$ cat src/rtl/sum3_stream_accumulator.sv
// sum3_stream_accumulator
//   Two-stage valid/ready stream wrapper around a three-operand 8-bit
//   carry-lookahead adder. Each accepted beat yields the exact 10-bit sum
//   a+b+c+cin and a running per-frame total (modulo 2^ACC_W) with a sticky
//   wrap flag. The frame total restarts after a beat flagged with in_last.
//
// Ports
//   clk, rst            : clock (rising edge), asynchronous active-high reset
//   in_valid / in_ready : input handshake
//   in_a, in_b, in_c    : 8-bit operands
//   in_cin              : carry-in (weight 1)
//   in_last             : final beat of the current frame
//   out_valid/out_ready : output handshake
//   out_sum             : 10-bit exact sum of this beat
//   out_acc             : frame total including this beat, modulo 2^ACC_W
//   out_ovf             : frame total has wrapped at least once so far
//   out_last            : in_last of this beat

// carry_lookahead_adder_3_8bits
//   a + b + c + cin = {cout_2, cout_1, sum}, range 0..766.
//   A carry-save layer reduces the three operands to two; the carry vector's
//   top bit (weight 256) is merged with the final carry out of the 8-bit
//   lookahead adder to form cout_1/cout_2.
module carry_lookahead_adder_3_8bits (
  input  logic [7:0] a,
  input  logic [7:0] b,
  input  logic [7:0] c,
  input  logic       cin,
  output logic [7:0] sum,
  output logic       cout_1,
  output logic       cout_2
);

  logic [7:0] csa_s;
  logic [7:0] csa_k;
  logic [7:0] op_y;
  logic [7:0] g;
  logic [7:0] p;
  logic [8:0] cy;

  // Carries c[i+1] for a 4-bit group from bitwise generate/propagate.
  function automatic logic [3:0] cla4(input logic [3:0] gi, input logic [3:0] pi,
                                      input logic ci);
    logic [3:0] co;
    co[0] = gi[0] | (pi[0] & ci);
    co[1] = gi[1] | (pi[1] & gi[0]) | (&pi[1:0] & ci);
    co[2] = gi[2] | (pi[2] & gi[1]) | (&pi[2:1] & gi[0]) | (&pi[2:0] & ci);
    co[3] = gi[3] | (pi[3] & gi[2]) | (&pi[3:2] & gi[1]) | (&pi[3:1] & gi[0])
          | (&pi[3:0] & ci);
    return co;
  endfunction

  always_comb begin
    csa_s = a ^ b ^ c;
    csa_k = (a & b) | (a & c) | (b & c);
    // cin occupies the free LSB slot of the left-shifted carry vector
    op_y  = {csa_k[6:0], cin};
    g     = csa_s & op_y;
    p     = csa_s ^ op_y;
    cy[0] = 1'b0;
    cy[4:1] = cla4(g[3:0], p[3:0], 1'b0);
    cy[8:5] = cla4(g[7:4], p[7:4], cy[4]);
    sum    = p ^ cy[7:0];
    cout_1 = csa_k[7] ^ cy[8];
    cout_2 = csa_k[7] & cy[8];
  end

endmodule

module sum3_stream_accumulator #(
  parameter int ACC_W = 16
) (
  input  logic             clk,
  input  logic             rst,
  input  logic             in_valid,
  output logic             in_ready,
  input  logic [7:0]       in_a,
  input  logic [7:0]       in_b,
  input  logic [7:0]       in_c,
  input  logic             in_cin,
  input  logic             in_last,
  output logic             out_valid,
  input  logic             out_ready,
  output logic [9:0]       out_sum,
  output logic [ACC_W-1:0] out_acc,
  output logic             out_ovf,
  output logic             out_last
);

  if (ACC_W < 10) begin : g_bad_acc_w
    $error("sum3_stream_accumulator: ACC_W must be at least 10");
  end

  logic             s1_valid;
  logic [7:0]       s1_a;
  logic [7:0]       s1_b;
  logic [7:0]       s1_c;
  logic             s1_cin;
  logic             s1_last;
  logic             s2_ready;
  logic             take_in;
  logic             load;
  logic [7:0]       add_sum;
  logic             add_cout_1;
  logic             add_cout_2;
  logic [9:0]       sum10;
  logic [ACC_W-1:0] acc_run;
  logic             ovf_run;
  logic [ACC_W:0]   acc_ext;

  always_comb begin
    s2_ready = !out_valid || out_ready;
    in_ready = !s1_valid || s2_ready;
    take_in  = in_valid && in_ready;
    load     = s1_valid && s2_ready;
    sum10    = {add_cout_2, add_cout_1, add_sum};
    // extra MSB captures the wrap out of bit ACC_W-1
    acc_ext  = {1'b0, acc_run} + {{(ACC_W-9){1'b0}}, sum10};
  end

  carry_lookahead_adder_3_8bits u_add (
    .a      (s1_a),
    .b      (s1_b),
    .c      (s1_c),
    .cin    (s1_cin),
    .sum    (add_sum),
    .cout_1 (add_cout_1),
    .cout_2 (add_cout_2)
  );

  always_ff @(posedge clk or posedge rst) begin
    if (rst) begin
      s1_valid <= 1'b0;
      s1_a     <= '0;
      s1_b     <= '0;
      s1_c     <= '0;
      s1_cin   <= 1'b0;
      s1_last  <= 1'b0;
    end else begin
      if (take_in) begin
        s1_valid <= 1'b1;
        s1_a     <= in_a;
        s1_b     <= in_b;
        s1_c     <= in_c;
        s1_cin   <= in_cin;
        s1_last  <= in_last;
      end else if (load) begin
        s1_valid <= 1'b0;
      end
    end
  end

  always_ff @(posedge clk or posedge rst) begin
    if (rst) begin
      out_valid <= 1'b0;
      out_sum   <= '0;
      out_acc   <= '0;
      out_ovf   <= 1'b0;
      out_last  <= 1'b0;
      acc_run   <= '0;
      ovf_run   <= 1'b0;
    end else begin
      if (load) begin
        out_valid <= 1'b1;
        out_sum   <= sum10;
        out_acc   <= acc_ext[ACC_W-1:0];
        out_ovf   <= ovf_run | acc_ext[ACC_W];
        out_last  <= s1_last;
        if (s1_last) begin
          acc_run <= '0;
          ovf_run <= 1'b0;
        end else begin
          acc_run <= acc_ext[ACC_W-1:0];
          ovf_run <= ovf_run | acc_ext[ACC_W];
        end
      end else if (out_ready) begin
        out_valid <= 1'b0;
      end
    end
  end

endmodule

$ cat config.mk
export PLATFORM = asap7
export DESIGN_NAME = sum3_stream_accumulator
export DESIGN_NICKNAME = d
export VERILOG_FILES = /design/src/rtl/sum3_stream_accumulator.sv
export SDC_FILE = /design/constraint.sdc
export NUM_CORES = 1
export LEC_CHECK = 0
export BUFFER_PORTS_ARGS = -buffer_cell BUFx2_ASAP7_75t_R
export CAP_MARGIN = 10
export CORE_MARGIN = 0.75
export CORE_UTILIZATION = 35
export CORNER = WC
export CTS_BUF_LIST = BUFx2_ASAP7_75t_R BUFx4_ASAP7_75t_R BUFx8_ASAP7_75t_R
export DETAILED_ROUTE_END_ITERATION = 8
export PLACE_DENSITY = 0.54
export RECOVER_POWER = 50
export SLEW_MARGIN = 5
export SYNTH_ARGS = -nofsm -noshare
export SYNTH_HDL_FRONTEND = slang
export SYNTH_HIERARCHICAL = 1
export SYNTH_MINIMUM_KEEP_SIZE = 0
export SYNTH_SLANG_ARGS = --single-unit
$ cat constraint.sdc
# times in ps, capacitances in fF
create_clock -name clk -period 940 [get_ports clk]
set_input_delay 188 -clock clk [delete_from_list [all_inputs] [get_ports clk]]
set_output_delay 188 -clock clk [all_outputs]
set_load 3 [all_outputs]
$ cat asap7_excerpts/config.mk
# Excerpt of asap7/config.mk
# The design's config.mk overrides what is set with ?=.
export DONT_USE_CELLS          = *x1p*_ASAP7* *xp*_ASAP7*
export DONT_USE_CELLS          += SDF* ICG*
export PLACE_DENSITY ?= 0.60
export MIN_ROUTING_LAYER       ?= M2
export MIN_CLK_ROUTING_LAYER   ?= M4
export MAX_ROUTING_LAYER       ?= M7
$ cat asap7_excerpts/tech.lef
# Excerpt of asap7/lef/asap7_tech_1x_201209.lef
LAYER M1
  TYPE ROUTING ;
  DIRECTION VERTICAL ;
  PITCH 0.036 ;
  WIDTH 0.018 ;
END M1
LAYER M2
  TYPE ROUTING ;
  DIRECTION HORIZONTAL ;
  WIDTH 0.018 ;
  PITCH 0.045 0.036 ;
END M2
LAYER M3
  TYPE ROUTING ;
  DIRECTION VERTICAL ;
  PITCH 0.036 ;
  WIDTH 0.018 ;
END M3
LAYER M4
  TYPE ROUTING ;
  DIRECTION HORIZONTAL ;
  PITCH 0.048 ;
  WIDTH 0.024 ;
END M4
LAYER M5
  TYPE ROUTING ;
  DIRECTION VERTICAL ;
  PITCH 0.048 ;
  WIDTH 0.024 ;
END M5
LAYER M6
  TYPE ROUTING ;
  DIRECTION HORIZONTAL ;
  PITCH 0.064 ;
  WIDTH 0.032 ;
END M6
LAYER M7
  TYPE ROUTING ;
  DIRECTION VERTICAL ;
  PITCH 0.064 ;
  WIDTH 0.032 ;
  TYPE ROUTING ;
  DIRECTION VERTICAL ;
END M7
# Excerpt of asap7/lef/asap7sc7p5t_28_R_1x_220121a.lef
SITE asap7sc7p5t
  CLASS CORE ;
  SIZE 0.054 BY 0.270 ;
END asap7sc7p5t
$ cat asap7_excerpts/setRC.tcl
# Excerpt of asap7/setRC.tcl
# kohm/um and fF/um, for estimates until the routed wires are extracted.
set_layer_rc -layer M2 -resistance 4.62311E-02 -capacitance 1.84542E-01
set_layer_rc -layer M3 -resistance 3.63251E-02 -capacitance 1.53955E-01
set_layer_rc -layer M4 -resistance 2.03083E-02 -capacitance 1.89434E-01
set_layer_rc -layer M5 -resistance 1.93005E-02 -capacitance 1.71593E-01
set_layer_rc -layer M6 -resistance 1.18619E-02 -capacitance 1.76146E-01
set_layer_rc -layer M7 -resistance 1.25311E-02 -capacitance 1.47030E-01
set_wire_rc -signal -resistance 3.23151E-02 -capacitance 1.73323E-01
set_wire_rc -clock -resistance 5.13971E-02 -capacitance 1.44549E-01
$ cat asap7_excerpts/cells.lib
/* Parts of the Liberty data used for synthesis and timing (excerpt, values as in the source).
   Cells: for some kinds of gate, the type with the most total area after synthesis of the first
   run. It also covers part of the worst setup path after synthesis of the first run. Some of that
   path's arcs have their delay table, in full. Where several tables fit an arc's edges, the slowest
   sets its delay; tables that set no delay on this path are left out. All files have the units and
   conditions of the first. Everything else is left out. */
/* asap7/lib/NLDM/asap7sc7p5t_AO_RVT_SS_nldm_211120.lib.gz */
library (asap7sc7p5t_AO_RVT_SS_nldm_211120) {
  delay_model : table_lookup;
  capacitive_load_unit (1,ff);
  leakage_power_unit : "1pW";
  time_unit : "1ps";
  voltage_unit : "1V";
  nom_temperature : 100;
  nom_voltage : 0.63;
  operating_conditions (PVT_0P63V_100C) {
    process : 1;
    temperature : 100;
    voltage : 0.63;
  }
  lu_table_template (delay_template_7x7_x1) {
    variable_1 : input_net_transition;
    variable_2 : total_output_net_capacitance;
  }
  cell (AO21x1_ASAP7_75t_R) {
    area : 0.08748;
    leakage_power () {
      value : 1595.57;
    }
    pin (Y) {
      direction : output;
      function : "(A1 * A2) + (B)";
    }
    pin (A1) {
      direction : input;
      capacitance : 0.514506;
    }
    pin (A2) {
      direction : input;
      capacitance : 0.528252;
    }
    pin (B) {
      direction : input;
      capacitance : 0.529141;
    }
  }
  cell (AOI211x1_ASAP7_75t_R) {
    area : 0.17496;
    pin (Y) {
      direction : output;
      function : "(!A1 * !B * !C) + (!A2 * !B * !C)";
      timing () {
        related_pin : "A2";
        timing_sense : negative_unate;
        timing_type : combinational;
        cell_rise (delay_template_7x7_x1) {
          index_1 ("5, 10, 20, 40, 80, 160, 320");
          index_2 ("0.72, 1.44, 2.88, 5.76, 11.52, 23.04, 46.08");
          values ( \
            "19.8891, 26.8192, 40.5109, 67.8112, 122.302, 231.262, 449.16", \
            "21.149, 28.1344, 41.8912, 69.2048, 123.73, 232.7, 450.575", \
            "23.1876, 30.2298, 44.0555, 71.4558, 125.994, 234.961, 452.88", \
            "26.3225, 33.9116, 47.775, 75.2598, 129.837, 238.821, 456.782", \
            "30.0307, 38.6935, 54.231, 82.2817, 136.908, 246.068, 464.063", \
            "34.0409, 44.6375, 62.8557, 94.8638, 151.365, 260.569, 477.954", \
            "37.0058, 50.6887, 73.6095, 111.53, 175.517, 288.873, 506.501" \
          );
        }
      }
    }
    pin (A1) {
      direction : input;
      capacitance : 0.760731;
    }
    pin (A2) {
      direction : input;
      capacitance : 0.842862;
    }
    pin (B) {
      direction : input;
      capacitance : 0.820116;
    }
    pin (C) {
      direction : input;
      capacitance : 0.904409;
    }
  }
}
/* asap7/lib/NLDM/asap7sc7p5t_INVBUF_RVT_SS_nldm_220122.lib.gz */
library (asap7sc7p5t_INVBUF_RVT_SS_nldm_211120) {
  lu_table_template (delay_template_7x7_x1) {
    variable_1 : input_net_transition;
    variable_2 : total_output_net_capacitance;
  }
  cell (BUFx6f_ASAP7_75t_R) {
    area : 0.1458;
    pin (Y) {
      direction : output;
      function : "A";
      timing () {
        related_pin : "A";
        timing_sense : positive_unate;
        timing_type : combinational;
        cell_rise (delay_template_7x7_x1) {
          index_1 ("5, 10, 20, 40, 80, 160, 320");
          index_2 ("2.88, 5.76, 11.52, 23.04, 46.08, 92.16, 184.32");
          values ( \
            "20.5335, 24.3213, 31.0418, 43.7513, 68.6791, 118.332, 217.476", \
            "22.4354, 26.2877, 32.9521, 45.683, 70.6435, 120.283, 219.439", \
            "26.0903, 29.8465, 36.5101, 49.2132, 74.2049, 123.891, 223.056", \
            "32.6793, 36.4116, 43.1712, 55.8653, 80.8319, 130.511, 229.672", \
            "41.9632, 45.89, 52.7456, 65.4894, 90.5078, 140.126, 239.295", \
            "55.0518, 59.2984, 66.3618, 79.146, 104.113, 153.693, 252.871", \
            "72.2747, 77.3622, 84.9622, 97.9026, 122.668, 172.183, 271.924" \
          );
        }
      }
    }
    pin (A) {
      direction : input;
      capacitance : 1.11924;
    }
  }
  cell (INVx1_ASAP7_75t_R) {
    area : 0.04374;
    leakage_power () {
      value : 707.158;
    }
    pin (Y) {
      direction : output;
      function : "!A";
    }
    pin (A) {
      direction : input;
      capacitance : 0.578766;
    }
  }
}
/* asap7/lib/NLDM/asap7sc7p5t_OA_RVT_SS_nldm_211120.lib.gz */
library (asap7sc7p5t_OA_RVT_SS_nldm_211120) {
  cell (OA21x2_ASAP7_75t_R) {
    area : 0.10206;
    leakage_power () {
      value : 2495.68;
    }
    pin (Y) {
      direction : output;
      function : "(A1 * B) + (A2 * B)";
    }
    pin (A1) {
      direction : input;
      capacitance : 0.513005;
    }
    pin (A2) {
      direction : input;
      capacitance : 0.542924;
    }
    pin (B) {
      direction : input;
      capacitance : 0.531608;
    }
  }
}
/* asap7/lib/NLDM/asap7sc7p5t_SEQ_RVT_SS_nldm_220123.lib */
library (asap7sc7p5t_SEQ_RVT_SS_nldm_220123) {
  cell (DFFASRHQNx1_ASAP7_75t_R) {
    area : 0.37908;
    leakage_power () {
      value : 4004.39;
    }
    pin (QN) {
      direction : output;
      function : "IQN";
    }
    pin (CLK) {
      direction : input;
      capacitance : 0.433982;
    }
    pin (D) {
      direction : input;
      capacitance : 0.527811;
    }
    pin (RESETN) {
      direction : input;
      capacitance : 0.704025;
    }
    pin (SETN) {
      direction : input;
      capacitance : 1.02641;
    }
    ff (IQN,IQNN) {
      clear : "!SETN";
      clocked_on : "CLK";
      next_state : "!D";
      preset : "!RESETN";
    }
  }
}
/* asap7/lib/NLDM/asap7sc7p5t_SIMPLE_RVT_SS_nldm_211120.lib.gz */
library (asap7sc7p5t_SIMPLE_RVT_SS_nldm_211120) {
  lu_table_template (delay_template_7x7_x1) {
    variable_1 : input_net_transition;
    variable_2 : total_output_net_capacitance;
  }
  cell (FAx1_ASAP7_75t_R) {
    area : 0.20412;
    pin (CON) {
      direction : output;
      function : "(!A * !B) + (!A * !CI) + (!B * !CI)";
    }
    pin (SN) {
      direction : output;
      function : "(A * B * !CI) + (A * !B * CI) + (!A * B * CI) + (!A * !B * !CI)";
      timing () {
        related_pin : "CON";
        timing_sense : negative_unate;
        timing_type : combinational_fall;
        when : "(A * B * !CI)";
        cell_fall (delay_template_7x7_x1) {
          index_1 ("5, 10, 20, 40, 80, 160, 320");
          index_2 ("0.72, 1.44, 2.88, 5.76, 11.52, 23.04, 46.08");
          values ( \
            "12.6039, 17.5573, 27.3107, 46.6968, 85.3799, 162.684, 317.284", \
            "14.3896, 19.342, 29.1364, 48.5374, 87.2172, 164.574, 319.148", \
            "18.0133, 22.9981, 32.7617, 52.1549, 90.8735, 168.256, 322.784", \
            "24.0216, 30.1571, 40.2189, 59.6543, 98.2342, 175.656, 330.342", \
            "32.0357, 40.5144, 53.7964, 74.6572, 113.298, 190.663, 344.961", \
            "42.3928, 54.2927, 72.6105, 100.436, 142.833, 220.702, 375.271", \
            "56.4104, 72.7694, 98.4662, 136.505, 194.663, 280.695, 434.569" \
          );
        }
      }
    }
    pin (A) {
      direction : input;
      capacitance : 1.68142;
    }
    pin (B) {
      direction : input;
      capacitance : 1.83977;
    }
    pin (CI) {
      direction : input;
      capacitance : 1.3961;
    }
  }
  cell (XNOR2x2_ASAP7_75t_R) {
    area : 0.16038;
    leakage_power () {
      value : 3279.96;
    }
    pin (Y) {
      direction : output;
      function : "(A * B) + (!A * !B)";
    }
    pin (A) {
      direction : input;
      capacitance : 0.902191;
    }
    pin (B) {
      direction : input;
      capacitance : 0.858791;
    }
  }
}
Yosys cells after proc, flatten, opt, wreduce, memory -nomap -nowiden
Index checks and enable logic that the tools add are counted.
{"block": "word_totals", "register_bits": 73, "inputBits": 30, "out_inout_bits": 30, "wordCells": 82}
{"block": "op_classes", "addsub": 1, "mux": 6, "n_bitwise": 45, "reduce_logical": 17}
{"cell": "8-bit AND", "n": 4}
{"cell": "8-bit bitwise XOR", "n": 4}
{"cell": "16-bit by 10-bit adder with 17-bit output", "n": 1}
{"cell": "1-bit AND", "n": 17}
{"cell": "1-bit OR", "n": 17}
{"cell": "16-bit two-way mux", "n": 1}
{"cell": "8-bit OR", "n": 2}
{"cell": "2-bit AND reduction", "n": 5}
{"cell": "3-bit AND reduction", "n": 3}
{"cell": "1-bit two-way mux", "n": 5}
{"cell": "4-bit AND reduction", "n": 1}
{"cell": "2-bit nonzero test", "n": 2}
{"cell": "1-bit logical AND", "n": 2}
{"cell": "1-bit logical NOT", "n": 2}
{"cell": "1-bit logical OR", "n": 2}
{"cell": "1-bit bitwise XOR", "n": 1}

Depth between registers and ports, before layout
Gate-level depths: netlist of the first run.
{"block": "depth", "depth_word": 14, "ltp_mapped": 19, "depth_no_buf": 15}

Cells and area by module
The synthesis of the first run kept the hierarchy.
{"module": "sum3_stream_accumulator", "instances": 1, "cells_per_inst": 454, "area_each_um2": 62.300, "seq_area_each_um2": 27.673}
{"module": "carry_lookahead_adder_3_8bits", "instances": 1, "cells_per_inst": 70, "area_each_um2": 7.990, "seq_area_each_um2": 0.000}

Worst setup path after synthesis of the first run
OpenSTA, ideal clock, no wires.
{"block": "synth_path", "path_kind": "register -> register", "startpoint": "register s1_b[3]", "endpoint": "register acc_run[13]", "setup_ps": 32.4, "arrival_ps": 834.7, "required_ps": 907.6, "slack_ps": 72.8, "stages_incl_launch_ff": 19, "path_buffers": 3, "synth_period_minus_slack_ps": 867.2, "path_cell_list": "DFFASRHQNx1 INVx1 INVx1 FAx1 XNOR2x1 OA21x2 AO32x1 BUFx6f FAx1 INVx1 XNOR2x2 NAND2x1 OR4x1 AOI211x1 OR3x1 BUFx6f AND4x1 OA211x2 BUFx6f"}
{"block": "synth_between", "word_cells_on_any_way": 38, "classes_between": "add/sub: 1; mux: 1; bitwise: 31; reduce/logical: 5"}
{"item": "start: declaration", "line": "96", "rtl": "logic [7:0] s1_b;"}
{"item": "start signal: assignment", "line": "143", "rtl": "s1_b <= in_b;"}
{"item": "8-bit bitwise XOR (2 in series)", "line": "54", "rtl": "csa_s = a ^ b ^ c;"}
{"item": "8-bit bitwise XOR", "line": "59", "rtl": "p = csa_s ^ op_y;"}
{"item": "1-bit AND or 2-bit AND reduction (tied branches)", "line": "48", "rtl": "co[3] = gi[3] | (pi[3] & gi[2]) | (&pi[3:2] & gi[1]) | (&pi[3:1] & gi[0])"}
{"item": "1-bit OR or 1-bit AND (tied branches)", "line": "48"}
{"item": "1-bit OR (2 in series)", "line": "48"}
{"item": "8-bit bitwise XOR *", "line": "63", "rtl": "sum = p ^ cy[7:0];"}
{"item": "via add_sum[4]", "line": "103", "rtl": "logic [7:0] add_sum;"}
{"item": "16-bit by 10-bit adder with 17-bit output *", "line": "118", "rtl": "acc_ext = {1'b0, acc_run} + {{(ACC_W-9){1'b0}}, sum10};"}
{"item": "16-bit two-way mux *", "line": "169", "rtl": "if (s1_last) begin"}
{"item": "end signal: assignment", "line": "173", "rtl": "acc_run <= acc_ext[ACC_W-1:0];"}
{"item": "end: declaration", "line": "107", "rtl": "logic [ACC_W-1:0] acc_run;"}
Mark *: on every way through the listed nets, which the timed path passes. The rest lies on a longest branch.
A chain may end at the register's enable or synchronous reset.

Worst setup path after layout of the first run
{"block": "layout_path", "startpoint": "register s1_b[3]", "endpoint": "register out_acc[11]"}
{"block": "layout_between", "word_cells_on_any_way": 37, "classes_between": "add/sub: 1; bitwise: 31; reduce/logical: 5"}
{"item": "8-bit bitwise XOR (2 in series)", "line": "54"}
{"item": "8-bit bitwise XOR", "line": "59"}
{"item": "1-bit AND or 2-bit AND reduction (tied branches)", "line": "48"}
{"item": "1-bit OR or 1-bit AND (tied branches)", "line": "48"}
{"item": "1-bit OR (2 in series)", "line": "48"}
{"item": "8-bit bitwise XOR *", "line": "63"}
{"item": "via add_sum[4]", "line": "103"}
{"item": "16-bit by 10-bit adder with 17-bit output *", "line": "118"}
{"item": "end signal: assignment", "line": "166", "rtl": "out_acc <= acc_ext[ACC_W-1:0];"}
{"item": "end: declaration", "line": "85", "rtl": "output logic [ACC_W-1:0] out_acc,"}
Marked as above.

The excerpt's cells in the synthesized netlist of the first run
{"cell_type": "DFFASRHQNx1", "n": 73, "area_um2": 27.673}
{"cell_type": "OA21x2", "n": 48, "area_um2": 4.899}
{"cell_type": "INVx1", "n": 110, "area_um2": 4.811}
{"cell_type": "AO21x1", "n": 50, "area_um2": 4.374}
{"cell_type": "XNOR2x2", "n": 26, "area_um2": 4.170}
{"cell_type": "FAx1", "n": 12, "area_um2": 2.449}
{"cell_type": "BUFx6f", "n": 5, "area_um2": 0.729}
{"cell_type": "AOI211x1", "n": 3, "area_um2": 0.525}
{"cell_type": "other types (33)", "n": 197, "area_um2": 20.660}
{"cell_type": "all cells", "n": 524, "area_um2": 70.290}

Cell delays on the worst setup path before layout of the first run
OpenSTA, ideal clock, no wires.
{"block": "synth_launch", "path_kind": "register -> register", "launch_clock_arrival_ps": 0.0}
{"cell_type": "DFFASRHQNx1", "arc": "CLK -> QN", "edges": "rise -> fall", "in_slew_ps": 0.0, "load_cap_fF": 0.58, "cell_delay_ps": 76.7}
{"cell_type": "INVx1", "arc": "A -> Y", "edges": "fall -> rise", "in_slew_ps": 33.1, "load_cap_fF": 1.10, "cell_delay_ps": 21.7}
{"cell_type": "INVx1", "arc": "A -> Y", "edges": "rise -> fall", "in_slew_ps": 25.6, "load_cap_fF": 1.84, "cell_delay_ps": 21.1}
{"cell_type": "FAx1", "arc": "B -> CON", "edges": "fall -> rise", "in_slew_ps": 24.0, "load_cap_fF": 3.10, "cell_delay_ps": 67.7}
{"cell_type": "FAx1", "arc": "CON -> SN", "edges": "rise -> fall", "in_slew_ps": 117.7, "load_cap_fF": 2.25, "cell_delay_ps": 55.8}
{"cell_type": "XNOR2x1", "arc": "A -> Y", "edges": "fall -> fall", "in_slew_ps": 79.3, "load_cap_fF": 1.30, "cell_delay_ps": 49.0}
{"cell_type": "OA21x2", "arc": "B -> Y", "edges": "fall -> fall", "in_slew_ps": 35.9, "load_cap_fF": 0.43, "cell_delay_ps": 32.7}
{"cell_type": "AO32x1", "arc": "A3 -> Y", "edges": "fall -> fall", "in_slew_ps": 13.9, "load_cap_fF": 1.12, "cell_delay_ps": 49.9}
{"cell_type": "BUFx6f", "arc": "A -> Y", "edges": "fall -> fall", "in_slew_ps": 22.5, "load_cap_fF": 3.17, "cell_delay_ps": 30.0}
{"cell_type": "FAx1", "arc": "CI -> CON", "edges": "fall -> rise", "in_slew_ps": 12.8, "load_cap_fF": 0.90, "cell_delay_ps": 32.5}
{"cell_type": "FAx1", "arc": "CON -> SN", "edges": "rise -> fall", "in_slew_ps": 68.5, "load_cap_fF": 0.58, "cell_delay_ps": 28.2}
{"cell_type": "INVx1", "arc": "A -> Y", "edges": "fall -> rise", "in_slew_ps": 51.3, "load_cap_fF": 2.87, "cell_delay_ps": 40.5}
{"cell_type": "XNOR2x2", "arc": "B -> Y", "edges": "rise -> rise", "in_slew_ps": 52.0, "load_cap_fF": 2.71, "cell_delay_ps": 52.4}
{"cell_type": "NAND2x1", "arc": "A -> Y", "edges": "rise -> fall", "in_slew_ps": 28.9, "load_cap_fF": 0.52, "cell_delay_ps": 15.3}
{"cell_type": "OR4x1", "arc": "D -> Y", "edges": "fall -> fall", "in_slew_ps": 12.2, "load_cap_fF": 1.86, "cell_delay_ps": 67.6}
{"cell_type": "AOI211x1", "arc": "A2 -> Y", "edges": "fall -> rise", "in_slew_ps": 34.2, "load_cap_fF": 0.50, "cell_delay_ps": 23.2}
{"cell_type": "OR3x1", "arc": "B -> Y", "edges": "rise -> rise", "in_slew_ps": 27.6, "load_cap_fF": 1.12, "cell_delay_ps": 30.2}
{"cell_type": "BUFx6f", "arc": "A -> Y", "edges": "rise -> rise", "in_slew_ps": 21.3, "load_cap_fF": 7.36, "cell_delay_ps": 32.1}
{"cell_type": "AND4x1", "arc": "D -> Y", "edges": "rise -> rise", "in_slew_ps": 23.7, "load_cap_fF": 0.48, "cell_delay_ps": 44.9}
{"cell_type": "OA211x2", "arc": "A2 -> Y", "edges": "rise -> rise", "in_slew_ps": 20.4, "load_cap_fF": 1.12, "cell_delay_ps": 40.2}
{"cell_type": "BUFx6f", "arc": "A -> Y", "edges": "rise -> rise", "in_slew_ps": 20.4, "load_cap_fF": 0.53, "cell_delay_ps": 23.2}
{"block": "synth_path_end", "arrival_ps": 834.7, "required_ps": 907.6, "slack_ps": 72.8}

==> insert_results.sql, run 1 <==
INSERT INTO impl_metrics (metric_group, metric, value, unit) VALUES
('status', 'run_status', 'complete, but fails checks', ''),
('status', 'violated_checks', 'slew limit', ''),
('global_routing', 'grt.overflow.total', '0', ''),
('cells_and_area', 'finished_core_util', '0.405', ''),
('detailed_routing', 'route.antenna.remaining_nets', '0', ''),
('timing', 'finalCritPeriodShare', '0.946', ''),
('power_and_ir_drop', 'ir_drop', '1.80', 'mV'),
('synthesis', 'yosys_register_bits', '73', ''),
('cells_and_area', 'layout.area.seq', '27.7', 'sq um'),
('timing', 'fin_tns_setup', '0', 'ps'),
('floorplan', 'die_width', '15.7', 'microns'),
('power_and_ir_drop', 'power_density', '5730', 'nW/um^2'),
('clock_tree', 'htree_levels', '3', ''),
('synthesis', 'dominantRegCellSynth', 'DFFASRHQNx1_ASAP7_75t_R', ''),
('clock_tree', 'clock_tree.root_cell', 'BUFx4_ASAP7_75t_R', ''),
('synthesis', 'combinational_family_with_the_most_area_after_synthesis', 'compound AO/OA/AOI/OAI gates', ''),
('detailed_routing', 'wl_m2', '565', 'microns'),
('clock_tree', 'clk_pin_slew_worst_paths', '37', 'ps'),
('floorplan', 'io_pins', '60', ''),
('global_routing', 'number_of_global_route_vias_before_repair', '4605', ''),
('cells_and_area', 'finished_cell_area', '80.4', 'sq um'),
('cells_and_area', 'area_growth', '14.4', '%'),
('cells_and_area', 'drive_gt1_frac', '0.337', ''),
('placement', 'gp_congestion', '0.528', ''),
('worst_hold_path', 'hp-class', 'register to register', ''),
('timing', 'final_count_of_pins_violating_max_slew', '49', ''),
('worst_setup_path', 'worst-endpoint-required', '1006', 'ps'),
('detailed_routing', 'vias', '4667', ''),
('clock_tree', 'clock_latency_on_the_worst_skew_pair', '94', 'ps'),
('floorplan', 'design.die.area', '246', 'sq um'),
('synthesis', 'syn_inst', '524', ''),
('placement', 'hpwlAfterDp', '956', 'microns'),
('clock_tree', 'clock_tree_from_tritoncts', 'done', ''),
('floorplan', 'floorplan.initialDensity', '0.354', ''),
('timing', 'final-hold-violation-count', '0', ''),
('job', 'timing.max_cap.violations', '0', ''),
('floorplan', 'floorplan_die_height', '15.7', 'microns'),
('worst_hold_path', 'worst_hold_path.endpoint', 'acc_run[1]', ''),
('worst_setup_path', 'r2r.worst_path.cells', '15', ''),
('global_routing', 'grt_pass1_wl', '2200', 'microns'),
('worst_hold_path', 'worstHoldStart', 'acc_run[1]', ''),
('worst_setup_path', 'worst_r2r_startpoint', 's1_b[3]', ''),
('synthesis', 'syn-cell-area', '70.3', 'sq um'),
('placement', 'instance_area_after_placement', '78.8', 'sq um'),
('clock_tree', 'max-clock-path-buffers', '2', ''),
('detailed_routing', 'wl_per_cell', '1.76', 'microns'),
('worst_setup_path', 'setup.worst_path.end_class', 'register', ''),
('worst_setup_path', 'worstPathArrival', '955', 'ps'),
('placement', 'dpl.cell_count', '738', ''),
('power_and_ir_drop', 'static-leakage-power', '0.711', 'uW'),
('worst_setup_path', 'timing.reg2reg.setup_slack', '51', 'ps'),
('timing', 'max_freq', '1.13', 'GHz'),
('synthesis', 'async_flop_share', '1.00', ''),
('detailed_routing', 'wl_m4', '73', 'microns'),
('detailed_routing', 'detail_route.drc_violations', '0', ''),
('worst_setup_path', 'capturing_point_of_the_worst_reg2reg_path', 'out_acc[11]', ''),
('placement', 'placement.io_buffers', '59', ''),
('synthesis', 'ys_warn_count', '33', ''),
('cells_and_area', 'multi_input_area', '35.2', 'sq um'),
('timing', 'timing.final.crit_period', '889', 'ps'),
('synthesis', 'synth_compound_gate_area_share', '0.218', ''),
('cells_and_area', 'final_nets', '687', ''),
('timing', 'finalClockSkew', '6.54', 'ps'),
('clock_tree', 'cts_buffers', '9', ''),
('worst_setup_path', 'worstSetupStartpointType', 'register', ''),
('detailed_routing', 'detail_route.vias_per_cell', '6.19', ''),
('synthesis', 'synth-simple-area-share', '0.157', ''),
('worst_setup_path', 'max_fo_critical_path', '10', ''),
('synthesis', 'seq_area_frac_synth', '0.394', ''),
('synthesis', 'post_synth_fa_ha_maj_area_fraction', '0.0442', ''),
('floorplan', 'floorplan.core_area', '199', 'sq um');
cell families after synthesis:
kind of cell,count (synthesis)
XOR/XNOR,35
AO/OA/AOI/OAI,139
AND/OR/NAND/NOR,119
other,1
adder cells (fa/ha/maj),17
buffers and inverters,140
flip-flops,73
power breakdown:
group | switching [uW] | total (uW) | internal, uW
combinational | 155 | 311 | 155
clock | 28.2 | 47.0 | 18.8
sequential | 11.1 | 103 | 91.6
cells in the mapped netlist, types with 2 or more instances:
| library cell | n | area share |
|---|---|---|
| BUFx6f_ASAP7_75t_R | 5 | 0.010 |
| OR3x1_ASAP7_75t_R | 26 | 0.032 |
| OR4x1_ASAP7_75t_R | 3 | 0.0044 |
| MAJx2_ASAP7_75t_R | 5 | 0.0093 |
| AND3x1_ASAP7_75t_R | 9 | 0.011 |
| OA211x2_ASAP7_75t_R | 7 | 0.012 |
| AO221x1_ASAP7_75t_R | 8 | 0.017 |
| BUFx4f_ASAP7_75t_R | 2 | 0.0033 |
| XOR2x1_ASAP7_75t_R | 2 | 0.0050 |
| AO31x2_ASAP7_75t_R | 4 | 0.013 |
| AOI211x1_ASAP7_75t_R | 3 | 0.0075 |
| NAND3x1_ASAP7_75t_R | 2 | 0.0046 |
| OA21x2_ASAP7_75t_R | 48 | 0.070 |
| INVx2_ASAP7_75t_R | 2 | 0.0017 |
| OAI21x1_ASAP7_75t_R | 6 | 0.010 |
| AO21x1_ASAP7_75t_R | 50 | 0.062 |
| NAND2x1_ASAP7_75t_R | 23 | 0.029 |
| AND5x1_ASAP7_75t_R | 3 | 0.0050 |
| AO22x1_ASAP7_75t_R | 2 | 0.0037 |
| XOR2x2_ASAP7_75t_R | 5 | 0.011 |
| AOI21x1_ASAP7_75t_R | 4 | 0.0066 |
| AO32x1_ASAP7_75t_R | 2 | 0.0033 |
| NOR2x1_ASAP7_75t_R | 11 | 0.014 |
| AND2x2_ASAP7_75t_R | 30 | 0.037 |
| AO211x2_ASAP7_75t_R | 2 | 0.0066 |
| BUFx2_ASAP7_75t_R | 20 | 0.021 |
| XNOR2x2_ASAP7_75t_R | 26 | 0.059 |
| FAx1_ASAP7_75t_R | 12 | 0.035 |
| OR2x2_ASAP7_75t_R | 3 | 0.0037 |
| INVx1_ASAP7_75t_R | 110 | 0.068 |
| DFFASRHQNx1_ASAP7_75t_R | 73 | 0.39 |
| AND4x1_ASAP7_75t_R | 4 | 0.0058 |
| XNOR2x1_ASAP7_75t_R | 2 | 0.0050 |
| NOR3x1_ASAP7_75t_R | 3 | 0.0068 |
timing repair:
action                                  CTS  global route
gates resized for setup                   0             1
endpoints found under the setup margin    0             6
setup buffers                             0             0
final cells by class:
class | count | area share
clock buffer | 10 | 0.0136
clock inverter | 6 | 0.00635
inverter | 112 | 0.0613
multi-input combinational | 310 | 0.437
sequential | 73 | 0.344
tap | 104 | 0.0377
tie | 73 | 0.0397
timing repair buffer | 66 | 0.0600
per-stage QoR:
step           hold slack [ps]  total power [uW]  setup WS [ps]
2_1_floorplan             87.3               383           72.8
3_3_place_gp              93.2               415           39.7
3_5_place_dp              93.6               417           30.2
4_1_cts                   93.2               464           19.5
5_1_grt                   97.1               482           2.14
6_report                  92.8               460           51.1
layout by cell type, fill, tap and decap left out, drive strengths merged, types with 5 or more instances in the layout:
master	count
AND2	30
AND3	10
AO21	51
AO221	8
BUF	76
DFFASRHQN	73
FA	12
INV	118
MAJ	5
NAND2	24
NOR2	11
OA21	48
OA211	7
OAI21	6
OR3	26
TIEHI	73
XNOR2	28
XOR2	7
critical path: stages (launching register included):
cell	delay (ps)
DFFASRHQNx1_ASAP7_75t_R	91
INVx1_ASAP7_75t_R	22
INVx1_ASAP7_75t_R	22
FAx1_ASAP7_75t_R	130
XNOR2x1_ASAP7_75t_R	56
OA21x2_ASAP7_75t_R	34
AO32x1_ASAP7_75t_R	65
FAx1_ASAP7_75t_R	73
INVx1_ASAP7_75t_R	44
XNOR2x2_ASAP7_75t_R	70
NAND2x1_ASAP7_75t_R	22
OR4x1_ASAP7_75t_R	37
AOI211x1_ASAP7_75t_R	30
OR3x2_ASAP7_75t_R	82
XNOR2x2_ASAP7_75t_R	53
AO21x1_ASAP7_75t_R	28
worst max-delay path by stage:
| stage | from | end | cells after the start | slack (ps) |
|---|---|---|---|---|
| floorplan | s1_b[3] | acc_run[13] | 18 | 73 |
| global placement | s1_b[3] | acc_run[15] | 15 | 40 |
| detailed placement | s1_b[3] | acc_run[15] | 15 | 30 |
| CTS | s1_b[3] | acc_run[15] | 15 | 19 |
| global route | s1_b[3] | out_acc[11] | 15 | 2 |
| finish | s1_b[3] | out_acc[11] | 15 | 51 |
sequential cells by signal, indices dropped and copies added, names as in the netlist:
register,count
out_valid,1
acc_run,16
out_acc,16
s1_last,1
s1_a,8
s1_b,8
s1_valid,1
out_ovf,1
s1_c,8
ovf_run,1
out_last,1
s1_cin,1
out_sum,10
routing by layer:
metal / part of all wire / GRT usage / vias to the layer above
M1: - / - / 1827
M2: 0.43 / 0.158 / 2644
M3: 0.49 / 0.139 / 160
M4: 0.055 / 0.0186 / 36
M5: 0.024 / 0.0217 / 0
M6: 0 / 0 / 0
M7: 0 / 0 / -
Power figures use the tool's default switching activity.
==> run 2: changes to the inputs <==
--- a/config.mk
+++ b/config.mk
@@ -8,11 +8,11 @@
 export BUFFER_PORTS_ARGS = -buffer_cell BUFx2_ASAP7_75t_R
 export CAP_MARGIN = 10
 export CORE_MARGIN = 0.75
-export CORE_UTILIZATION = 35
+export CORE_UTILIZATION = 40
 export CORNER = WC
 export CTS_BUF_LIST = BUFx2_ASAP7_75t_R BUFx4_ASAP7_75t_R BUFx8_ASAP7_75t_R
 export DETAILED_ROUTE_END_ITERATION = 8
-export PLACE_DENSITY = 0.54
+export PLACE_DENSITY = 0.6
 export RECOVER_POWER = 50
 export SLEW_MARGIN = 5
 export SYNTH_ARGS = -nofsm -noshare
==> run 2 against run 1 <==
  * The run still ends with slew limit unresolved
  * Largest power group unchanged
  * Final cell count is 0.80% lower
  * Worst setup slack lost 7.7 ps
  * Hold slack worse by 0.77 ps
  * Sequential power is essentially flat
  * Largest cell class unchanged
==> insert_results.sql, run 2 (synthesis results as in run 1) <==
INSERT INTO impl_metrics (metric_group, metric, value, unit) VALUES
('worst_setup_path', 'worstPathArrival', '962', 'ps'),
('global_routing', 'grt_max_degree', '46', ''),
('worst_setup_path', 'capturing_point_of_the_worst_reg2reg_path', 'out_acc[11]', ''),
('placement', 'hpwlAfterDp', '954', 'microns'),
('global_routing', 'gr-usage-all-layers', '0.0779', ''),
('detailed_routing', 'm3_wirelength', '673', 'microns'),
('cells_and_area', 'leading_cell_type_in_the_layout_fill_and_taps_excluded', 'INVx1_ASAP7_75t_R', ''),
('timing', 'setup-violations-final', '0', ''),
('timing', 'rsz_0062_raised_after_global_routing', 'no', ''),
('power_and_ir_drop', 'power_density', '5700', 'nW/um^2'),
('cells_and_area', 'fillers', '913', ''),
('floorplan', 'io_pins', '60', ''),
('floorplan', 'floorplan_die_height', '14.8', 'microns'),
('placement', 'instance_area_after_placement', '78.6', 'sq um'),
('detailed_routing', 'vias', '4795', ''),
('cells_and_area', 'finished_core_util', '0.468', ''),
('detailed_routing', 'route.antenna.remaining_nets', '0', ''),
('clock_tree', 'cts.repair.resized', '0', ''),
('worst_setup_path', 'worst_r2r_startpoint', 's1_b[3]', ''),
('worst_setup_path', 'stage_delay_of_the_slowest_cell_on_the_critical_path', '132', 'ps'),
('cells_and_area', 'final_nets', '689', ''),
('clock_tree', 'htree_levels', '3', ''),
('clock_tree', 'max-clock-path-buffers', '2', ''),
('job', 'timing.max_cap.violations', '0', ''),
('worst_hold_path', 'hold_path_depth', '1', ''),
('timing', 'final_critical_path_setup_slack', '43.4', 'ps'),
('cells_and_area', 'diodes', '0', ''),
('worst_hold_path', 'worstHoldStart', 'acc_run[1]', ''),
('worst_setup_path', 'worst-setup-path-type', 'register to register', ''),
('cells_and_area', 'area_growth', '14.3', '%'),
('worst_setup_path', 'max_fo_critical_path', '10', ''),
('worst_setup_path', 'setup.worst_path.end_class', 'register', ''),
('worst_setup_path', 'r2r.worst_path.cells', '15', ''),
('worst_hold_path', 'worst_hold_path.endpoint', 'acc_run[1]', ''),
('clock_tree', 'clock_latency_on_the_worst_skew_pair', '96', 'ps'),
('clock_tree', 'clk_pin_slew_worst_paths', '39', 'ps'),
('timing', 'fin_tns_setup', '0', 'ps'),
('power_and_ir_drop', 'design_power_total', '458', 'uW'),
('timing', 'tightest_slew', '614', 'ps'),
('detailed_routing', 'postRouteWirelength', '1300', 'microns'),
('clock_tree', 'clock_sink_count', '73', ''),
('detailed_routing', 'wl_m2', '500', 'microns'),
('placement', 'place_worst_setup_slack', '28.3', 'ps'),
('timing', 'final-hold-violation-count', '0', ''),
('worst_setup_path', 'timing.reg2reg.setup_slack', '43', 'ps'),
('detailed_routing', 'wl_per_cell', '1.74', 'microns'),
('detailed_routing', 'detail_route.drc_violations', '0', ''),
('global_routing', 'grt_pass1_wl', '2160', 'microns'),
('clock_tree', 'clock_tree_from_tritoncts', 'done', ''),
('placement', 'placement.io_buffers', '59', ''),
('detailed_routing', 'first_drt_iteration_drcs', '153', ''),
('floorplan', 'rows', '48', ''),
('power_and_ir_drop', 'static-leakage-power', '0.713', 'uW'),
('floorplan', 'floorplan.initialDensity', '0.410', ''),
('clock_tree', 'postCtsSetupRepairBufs', '0', ''),
('clock_tree', 'clock_tree.root_cell', 'BUFx4_ASAP7_75t_R', ''),
('worst_hold_path', 'hp-class', 'register to register', ''),
('cells_and_area', 'drive_gt1_frac', '0.339', ''),
('floorplan', 'die_width', '14.8', 'microns'),
('timing', 'finalCritPeriodShare', '0.954', ''),
('status', 'violated_checks', 'slew limit', ''),
('global_routing', 'grt.overflow.total', '0', ''),
('cells_and_area', 'most-common-layout-cells', '110 x INVx1_ASAP7_75t_R, 73 x DFFASRHQNx1_ASAP7_75t_R, 73 x TIEHIx1_ASAP7_75t_R', ''),
('detailed_routing', 'wl_m4', '96', 'microns'),
('timing', 'max-slew-margin-rel', '-0.920', ''),
('timing', 'final_count_of_pins_violating_max_slew', '46', ''),
('floorplan', 'floorplan.core_area', '171', 'sq um'),
('timing', 'finalClockSkew', '7.58', 'ps'),
('power_and_ir_drop', 'ir_drop', '1.48', 'mV'),
('floorplan', 'design.die.area', '218', 'sq um'),
('status', 'run_status', 'complete, but fails checks', ''),
('placement', 'gp_congestion', '0.539', ''),
('detailed_routing', 'detail_route.vias_per_cell', '6.41', ''),
('worst_setup_path', 'sequence_of_cells_on_the_critical_path', 'INVx1, INVx1, FAx1, XNOR2x1, OA21x2, AO32x1, FAx1, INVx1, XNOR2x2, NAND2x1, OR4x1, AOI211x1, OR3x2, XNOR2x2, AO21x1', ''),
('clock_tree', 'cts_buffers', '9', ''),
('worst_setup_path', 'worstSetupStartpointType', 'register', ''),
('cells_and_area', 'finished_cell_area', '80.3', 'sq um'),
('cells_and_area', 'top_regs', 'acc_run (16), out_acc (16), out_sum (10)', ''),
('detailed_routing', 'detailedRoute.firstPassIterationCount', '3', ''),
('timing', 'max_freq', '1.12', 'GHz'),
('worst_setup_path', 'timing.critical_path.slowest_stage_cell', 'FAx1_ASAP7_75t_R', ''),
('timing', 'timing.final.crit_period', '897', 'ps'),
('clock_tree', 'cts-hold-fix-buffers', '0', ''),
('worst_setup_path', 'cpMostUsedCell', 'INVx1_ASAP7_75t_R', ''),
('global_routing', 'number_of_global_route_vias_before_repair', '4647', ''),
('worst_setup_path', 'worst-endpoint-required', '1006', 'ps');
[run 2: area by class of cell]
cell class	count	area [sq um]	share of cell area
clock inverters	7	0.554	0.00690
flip-flops and latches	73	27.7	0.345
clock buffers	9	0.919	0.0114
multi-input cells	310	35.2	0.438
repair buffers	68	5.10	0.0635
well taps	96	2.80	0.0349
inverters	112	4.93	0.0614
tie cells	73	3.19	0.0398
[run 2: how the worst max path moves through the flow]
stage / startpoint / endpoint / slack, ps / cells past startpoint
floorplan: s1_b[3] / acc_run[13] / 73 / 18
global placement: s1_b[3] / acc_run[15] / 43 / 15
detailed placement: s1_b[3] / acc_run[15] / 28 / 15
CTS: s1_b[3] / acc_run[15] / 17 / 15
global route: s1_b[3] / acc_run[13] / 8 / 15
finish: s1_b[3] / out_acc[11] / 43 / 15
[run 2: power breakdown]
part           switching, uW  internal (uW)  total [uW]
registers               11.1           91.6         103
clock network           27.6           16.1        43.7
logic                    155            156         312
[run 2: critical path, delay by kind of cell (launching register included)]
family	cells	cell delay [ps]
AOI/OAI and AO/OA	4	157
and+or+nand+nor	3	139
adders and majority gates	2	207
xor gates and xnor gates	3	181
DFF	1	91
buffers and inverters	3	89
[run 2: metal layers]
layer	global-route usage	share of wire
M3	0.165	0.52
M7	0	0
M2	0.169	0.39
M6	0	0
M4	0.0266	0.074
M5	0.0184	0.022
[run 2: stage by stage]
stage,cells,hold WS [ps]
after global routing,748,97.2
after CTS,746,92.0
final,748,92.0
after floorplan,596,87.3
after global placement,730,91.9
after detailed placement,730,92.4
